<file path="src/rtl/direction_queue.sv">
// direction_queue: turn-command FIFO between the NEC IR decoder and the snake
// movement logic. Redundant turns (same heading) and reversals are filtered at
// push time against the newest queued entry, or against heading when the queue
// is empty. One entry is released per game tick while RUNNING.
// Optional build macro DIRQ_DROP_CNT_EN adds drop_count / drop_pulse.
module direction_queue #(
    parameter int         DEPTH    = 4,
    parameter logic [1:0] INIT_DIR = 2'd3
) (
    input  logic                     clk,
    input  logic                     reset,
    input  logic [1:0]               dir_in,
    input  logic                     dir_valid,
    input  logic                     game_tick,
    input  logic                     clear,
    output logic [1:0]               heading,
    output logic                     running,
    output logic                     turn_taken,
    output logic [$clog2(DEPTH):0]   count
`ifdef DIRQ_DROP_CNT_EN
    ,
    output logic [7:0]               drop_count,
    output logic                     drop_pulse
`endif
);

    localparam int AW = $clog2(DEPTH);

    typedef enum logic {STOPPED = 1'b0, RUNNING = 1'b1} state_t;

    state_t         state, next_state;
    logic [1:0]     mem [DEPTH];
    logic [AW:0]    wr_ptr, rd_ptr;
    logic [AW-1:0]  last_idx;
    logic [1:0]     ref_dir;
    logic           full, accept, push, pop;

    // Pointers carry one extra bit so full and empty are distinguishable.
    assign count    = wr_ptr - rd_ptr;
    assign full     = (count == (AW+1)'(DEPTH));
    assign last_idx = wr_ptr[AW-1:0] - AW'(1);
    assign ref_dir  = (count != '0) ? mem[last_idx] : heading;

    // A turn is useful only if it is neither a repeat nor a reversal of the
    // direction the snake will be travelling when it is applied.
    assign accept = (dir_in != ref_dir) && (dir_in != (ref_dir ^ 2'b01)) && !full;
    assign push   = dir_valid && !clear && accept;
    assign pop    = game_tick && !clear && (state == RUNNING) && (count != '0);

    assign running = (state == RUNNING);

    // State register.
    always_ff @(posedge clk) begin
        if (reset) state <= STOPPED;
        else       state <= next_state;
    end

    // Next state: first accepted push starts the game, clear stops it.
    always_comb begin
        next_state = state;
        if (clear)
            next_state = STOPPED;
        else if (state == STOPPED && push)
            next_state = RUNNING;
    end

    // Read/write pointers; reset and clear both flush the queue.
    always_ff @(posedge clk) begin
        if (reset || clear) begin
            wr_ptr <= '0;
            rd_ptr <= '0;
        end else begin
            if (push) wr_ptr <= wr_ptr + 1'b1;
            if (pop)  rd_ptr <= rd_ptr + 1'b1;
        end
    end

    // Storage write; contents need no reset since count gates every read.
    always_ff @(posedge clk) begin
        if (push) mem[wr_ptr[AW-1:0]] <= dir_in;
    end

    // Heading update and turn pulse; clear deliberately keeps heading.
    always_ff @(posedge clk) begin
        if (reset) begin
            heading    <= INIT_DIR;
            turn_taken <= 1'b0;
        end else begin
            turn_taken <= pop;
            if (pop) heading <= mem[rd_ptr[AW-1:0]];
        end
    end

`ifdef DIRQ_DROP_CNT_EN
    logic drop;
    assign drop = dir_valid && !clear && !accept;

    // Saturating reject counter and one-cycle reject flag.
    always_ff @(posedge clk) begin
        if (reset || clear) begin
            drop_count <= 8'd0;
            drop_pulse <= 1'b0;
        end else begin
            drop_pulse <= drop;
            if (drop && drop_count != 8'hFF) drop_count <= drop_count + 8'd1;
        end
    end
`endif

endmodule

</file>
<file path="config.mk">
export PLATFORM = asap7
export DESIGN_NAME = direction_queue
export DESIGN_NICKNAME = d
export VERILOG_FILES = /design/src/rtl/direction_queue.sv
export SDC_FILE = /design/constraint.sdc
export NUM_CORES = 1
export LEC_CHECK = 0
export BUFFER_PORTS_ARGS = -buffer_cell BUFx4_ASAP7_75t_R
export CAP_MARGIN = 20
export CORE_ASPECT_RATIO = 0.5
export CORE_MARGIN = 2.5
export CORE_UTILIZATION = 45
export CORNER = TC
export CTS_BUF_LIST = BUFx8_ASAP7_75t_R
export CTS_CLUSTER_SIZE = 30
export DETAILED_ROUTE_END_ITERATION = 8
export PLACE_DENSITY_LB_ADDON = 0.08
export SLEW_MARGIN = 25
export SYNTH_ARGS = -nofsm -noshare
export SYNTH_HDL_FRONTEND = slang
export SYNTH_SLANG_ARGS = --single-unit
export TNS_END_PERCENT = 5
</file>
<file path="constraint.sdc">
# times in ps, capacitances in fF
create_clock -name clk -period 350 [get_ports clk]
set_input_delay 35 -clock clk [delete_from_list [all_inputs] [get_ports clk]]
set_output_delay 35 -clock clk [all_outputs]
set_load 1 [all_outputs]
</file>
# Word level (Yosys, flattened, before mapping)

Memory sizes are Yosys's and may differ from the RTL's. A register that Yosys moved wholly into a read port is not among the register bits.
Index checks and enable logic that the tools add are counted.

Output and inout port bits: 7
Memory bits (writable): 8
Bits of input ports: 7
Memories: 1
Register bits after elaboration: 8

Memories:

| name | words | width | read ports | clocked after memory_dff | write ports | RTL line | text |
|---|---|---|---|---|---|---|---|
| mem  | 4     | 2     | 2          | 1                        | 1           | 32       | `logic [1:0] mem [DEPTH];` |

Equality and inequality tests: 3
Mux-type cells: 3
Add/subtract/negate cells: 4
Reductions and logical operators: 13
Bitwise logic cells: 2

Operators by type and width:

| operator                                         | number |
|---|---|
| logical AND 1 bit                                | 8 |
| adder 3 x 1 -> 3 bit, second input constant      | 2 |
| != test 2 bit                                    | 2 |
| equality test 3 bit, second input constant       | 1 |
| nonzero test 3 bit                               | 1 |
| subtractor 3 bit                                 | 1 |
| logical NOT 1 bit                                | 2 |
| two-way mux 1 bit                                | 2 |
| two-way mux 2 bit                                | 1 |
| inverter 1 bit                                   | 2 |
| OR reduction 2 bit                               | 1 |
| subtractor 2 x 1 -> 2 bit, second input constant | 1 |
| logical OR 1 bit                                 | 1 |

# Logic depth before layout (Yosys ltp)

Word-level depth: 10
Depth in mapped cells: 11
Depth with buffers taken out: 9

# Least setup slack after synthesis

No wires, ideal clock.

Path kind: register to register
Start point: register rd_ptr[0]
End point: register wr_ptr[2]
Path slack: -18.8 ps
Required time: 329.8 ps
Buffers on the path: 2
Data arrival time: 348.6 ps
Stages on the path, launching flop included: 12
Setup time: 20.2 ps
Cells stage by stage: DFFHQNx1 -> INVx1 -> NAND2x1 -> FAx1 -> XNOR2x1 -> XNOR2x1 -> OA31x2 -> AO221x1 -> BUFx6f -> BUFx12f -> OAI21x1 -> AND3x2

Word-level cells in the longest chain between the ends: 8
Elaborated cells on any way between the ends: 11
Classes of those cells: 1 x add/sub; 3 x eq/ne; 1 x mux; 1 x bitwise; 5 x reduce/logical

Ends and longest elaborated chain:

| item                     | RTL line | text |
|---|---|---|
| start, declared          | 33       | `logic [AW:0] wr_ptr, rd_ptr;` |
| start signal, assigned   | 74       | `if (pop) rd_ptr <= rd_ptr + 1'b1;` |
| subtractor 3 bit (*)     | 39       | `assign count = wr_ptr - rd_ptr;` |
| net count[2]             | 19       | `output logic [$clog2(DEPTH):0] count` |
| nonzero test 3 bit       | 42       | `assign ref_dir = (count != '0) ? mem[last_idx] : heading;` |
| two-way mux 2 bit        | 42       |  |
| inverter 1 bit (no line) | n/a      |  |
| != test 2 bit            | 46       | `assign accept = (dir_in != ref_dir) && (dir_in != (ref_dir ^ 2'b01)) && !full;` |
| logical AND 1 bit        | 46       |  |
| logical AND 1 bit (*)    | 46       |  |
| logical AND 1 bit (*)    | 47       | `assign push = dir_valid && !clear && accept;` |
| end signal, assigned     | 73       | `if (push) wr_ptr <= wr_ptr + 1'b1;` |
| end, declared            | 33       |  |

Mark *: on every way through the listed nets, which the timed path passes. The rest lies on a longest branch.
A chain may end at the register's enable or synchronous reset.

# Final worst setup path

Start point: register rd_ptr[0]
End point: memory mem[2][0]

Word-level cells in the longest chain between the ends: 10
Elaborated cells on any way between the ends: 13
Classes of those cells: 1 x add/sub; 3 x eq/ne; 3 x mux; 1 x bitwise; 5 x reduce/logical

Ends and longest elaborated chain:

| item                                        | RTL line | text |
|---|---|---|
| subtractor 3 bit (*)                        | 39       |  |
| nonzero test 3 bit                          | 42       |  |
| two-way mux 2 bit                           | 42       |  |
| inverter 1 bit (no line)                    | n/a      |  |
| != test 2 bit                               | 46       |  |
| logical AND 1 bit                           | 46       |  |
| logical AND 1 bit (*)                       | 46       |  |
| logical AND 1 bit (*)                       | 47       |  |
| two-way mux 1 bit (*)                       | 80       | `if (push) mem[wr_ptr[AW-1:0]] <= dir_in;` |
| two-way mux 1 bit (not written as such) (*) | 80       |  |
| end, declared                               | 32       |  |

Every way passes the cells marked *; elsewhere a longest branch is shown, timed or not.

==> impl_metrics.json <==
{
  "drt_first_pass_iters": 2,
  "endpoint_kind": "register",
  "cp_cell_sequence": "INVx2, NAND2x1, FAx1, XNOR2x1, XNOR2x1, OA31x2, AO221x1, BUFx6f, OR2x2, OA21x2",
  "rsz0062_at_grt": "no",
  "hpwl_um": 225.5,
  "wire_per_inst_um": 1.710,
  "netlist_instances": 115,
  "worstRegToRegCells": 10,
  "r2r_slack_ps": 9,
  "power_leakage_nw": 18.19,
  "start_util_pct": 49.39,
  "fp.dieW_um": 13.23,
  "worst_ep_arrival_time_ps": 376,
  "core_area_um2": 30.82,
  "post-route-util_pct": 58.33,
  "ant_nets": 0,
  "cp_num_buf_inv": 2,
  "drtIter0Drc": 22,
  "synthDominantCellAreaShare_pct": 34.48,
  "fin_crit_sh_pct": 97.45,
  "wl_m3_um": 108,
  "timing.fmax_mhz": 2932,
  "hold_violations": 0,
  "relSlewSlack_pct": 83.97,
  "gp_congestion": 0.5399,
  "hold_ws_ps": 7.529,
  "avgSynthCellArea_um2": 0.1324,
  "top_layer": "M5",
  "diodes": 0,
  "synthDistinctLibCells": 26,
  "synth-seq-cells": 18,
  "r2r_start": "rd_ptr[0]",
  "status": "completed",
  "hp-start": "clear",
  "tightest_slew_ps": 51.29,
  "grt_pass1_wl_um": 428,
  "max-vdd-ir-drop_uv": 2342,
  "synthTopCellsByCount": "DFFHQNx1, INVx1, NAND2x1",
  "slowest_stage": "DFFHQNx1",
  "ioPinCount": 14,
  "yosys_warnings": 1,
  "crit_family": "compound AO/OA/AOI/OAI gates",
  "clockBufferDepth": 2,
  "min_to": "running",
  "grt_max_degree": 20,
  "portBuffers": 13,
  "maxSlewViolCount": 0,
  "synth_area_um2": 15.22,
  "synth_nets": 123,
  "synth-seq-area-share_pct": 34.48,
  "power_density_nw_per_um2": 8139,
  "grt_usage_pct": 2.900,
  "path_class": "reg -> reg",
  "worstHoldPathType": "in -> reg",
  "wirelength_um": 277,
  "grt_pass1_vias": 850,
  "synth_area_leaders": "DFFHQNx1, NAND2x1, OAI21x1",
  "min_path_cells": 2,
  "cts_tree": "built",
  "numCtsBuffers": 3,
  "die_area_um2": 120.5,
  "synth-async-reset-ratio_pct": 0,
  "required_ps": 385,
  "dr_wl_m4_um": 20,
  "yosysMostFrequentCell": "DFFHQNx1",
  "vias": 968,
  "drive_above_1_share_pct": 39.55,
  "area_delta_synth_final_pct": 18.10,
  "cts_max_level": 1,
  "wl_m2_um": 144,
  "crit_top_cell": "XNOR2x1",
  "root_buffer": "BUFx8",
  "skew_ps": 1.893,
  "ys.flop_type": "DFFHQNx1",
  "postCtsHoldBufs": 0,
  "crit_path_max_fanout": 19,
  "yosys.area.top_type": "DFFHQNx1",
  "layout_min_cycle_time_ps": 341.1,
  "r2r-end": "mem[2][0]",
  "drc": 0,
  "max_cap_violations": 0,
  "num-nets-final": 143,
  "overflow": 0,
  "viasPerCell": 5.975,
  "clock_latency_ps": 45,
  "fp-row-count": 14,
  "clk_pin_slew_ps": 15,
  "fp.dieH_um": 9.113,
  "setup_viol": 0,
  "cts_sinks": 18,
  "critPathMaxStageDelay_ps": 56,
  "start_kind": "register"
}
## timing repair
item | CTS | global route
endpoints found under the hold margin | 0 | 0
setup endpoints to repair | 0 | 6
setup buffers | 0 | 1
gates resized for setup | 0 | 0
## sequential cells by signal (all words and copies together), names as in the netlist
name / cells
wr_ptr: 3
mem: 8
rd_ptr: 3
turn_taken: 1
running: 1
heading: 2
## final cells by class
type,count,area (µm²)
Clock buffer,4,0.6998
Fill cell,143,12.85
Inverter,16,0.7436
Multi-Input combinational cell,76,8.471
Sequential cell,18,5.249
Tap cell,28,0.8165
Timing Repair Buffer,20,1.997
## cell families (layout without fill, tap and decap cells)
logic type | after synthesis | after routing | share of synthesized area, %
compound gates | 30 | 30 | 23.95
flops | 18 | 18 | 34.48
fa+ha+maj | 1 | 1 | 1.341
xor+xnor | 7 | 7 | 7.854
simple gates | 38 | 38 | 22.51
buf+inv | 21 | 40 | 9.866
## layer usage
layer,vias to the layer above,GRT usage (%)
M6,0,0
M4,6,1.645
M5,0,0.4968
M7,-,0
M1,405,-
M2,530,7.407
M3,27,4.536
## where the power goes
| part | leakage, nW | switching (W) | internal [W] |
|---|---|---|---|
| combinational | 13.3 | 0.00000812 | 0.0000100 |
| sequential | 3.97 | 0.00000310 | 0.0000660 |
| clock | 0.955 | 0.0000204 | 0.0000387 |
| total | 18.2 | 0.0000316 | 0.000115 |
## worst max path at each step
stage / to / depth (start not counted) / from
floorplan: wr_ptr[2] / 11 / rd_ptr[0]
global placement: mem[0][0] / 10 / rd_ptr[0]
detailed placement: mem[0][0] / 10 / rd_ptr[0]
CTS: mem[2][1] / 10 / rd_ptr[0]
global route: mem[0][0] / 10 / rd_ptr[0]
finish: mem[2][0] / 10 / rd_ptr[0]
## cells in the final DEF (no fill, tap or decap)
master | netlist | layout
INVx1 | 15 | 14
BUFx3 | 0 | 6
INVx3 | 1 | 1
AO221x1 | 1 | 1
INVx2 | 0 | 1
BUFx4 | 0 | 13
NOR2x2 | 1 | 1
OA31x2 | 2 | 2
NOR2x1 | 2 | 2
AOI211x1 | 1 | 1
OR2x2 | 2 | 2
AO21x1 | 2 | 2
BUFx6f | 3 | 1
FAx1 | 1 | 1
AND3x1 | 2 | 2
OR2x4 | 1 | 1
BUFx8 | 0 | 4
OAI21x1 | 11 | 11
DFFHQNx1 | 18 | 18
XOR2x2 | 1 | 1
OR3x1 | 9 | 9
AND2x2 | 5 | 5
NAND2x1 | 15 | 15
OA211x2 | 7 | 7
OA21x2 | 6 | 6
XNOR2x2 | 1 | 1
XNOR2x1 | 5 | 5
AND3x2 | 1 | 1
## per-stage QoR
step	cell area, µm²	power, W	std cells	setup WS (ps)	TNS, ps
after floorplan	15.24	0.00008530	115	-8.975	-16.10
after global placement	17.19	0.00008904	157	7.885	0
after detailed placement	17.19	0.00008892	157	3.816	0
after CTS	17.89	0.0001470	161	6.929	0
after global routing	17.98	0.0001503	162	0.3549	0
final	17.98	0.0001463	162	8.941	0
Power figures use the tool's default switching activity.
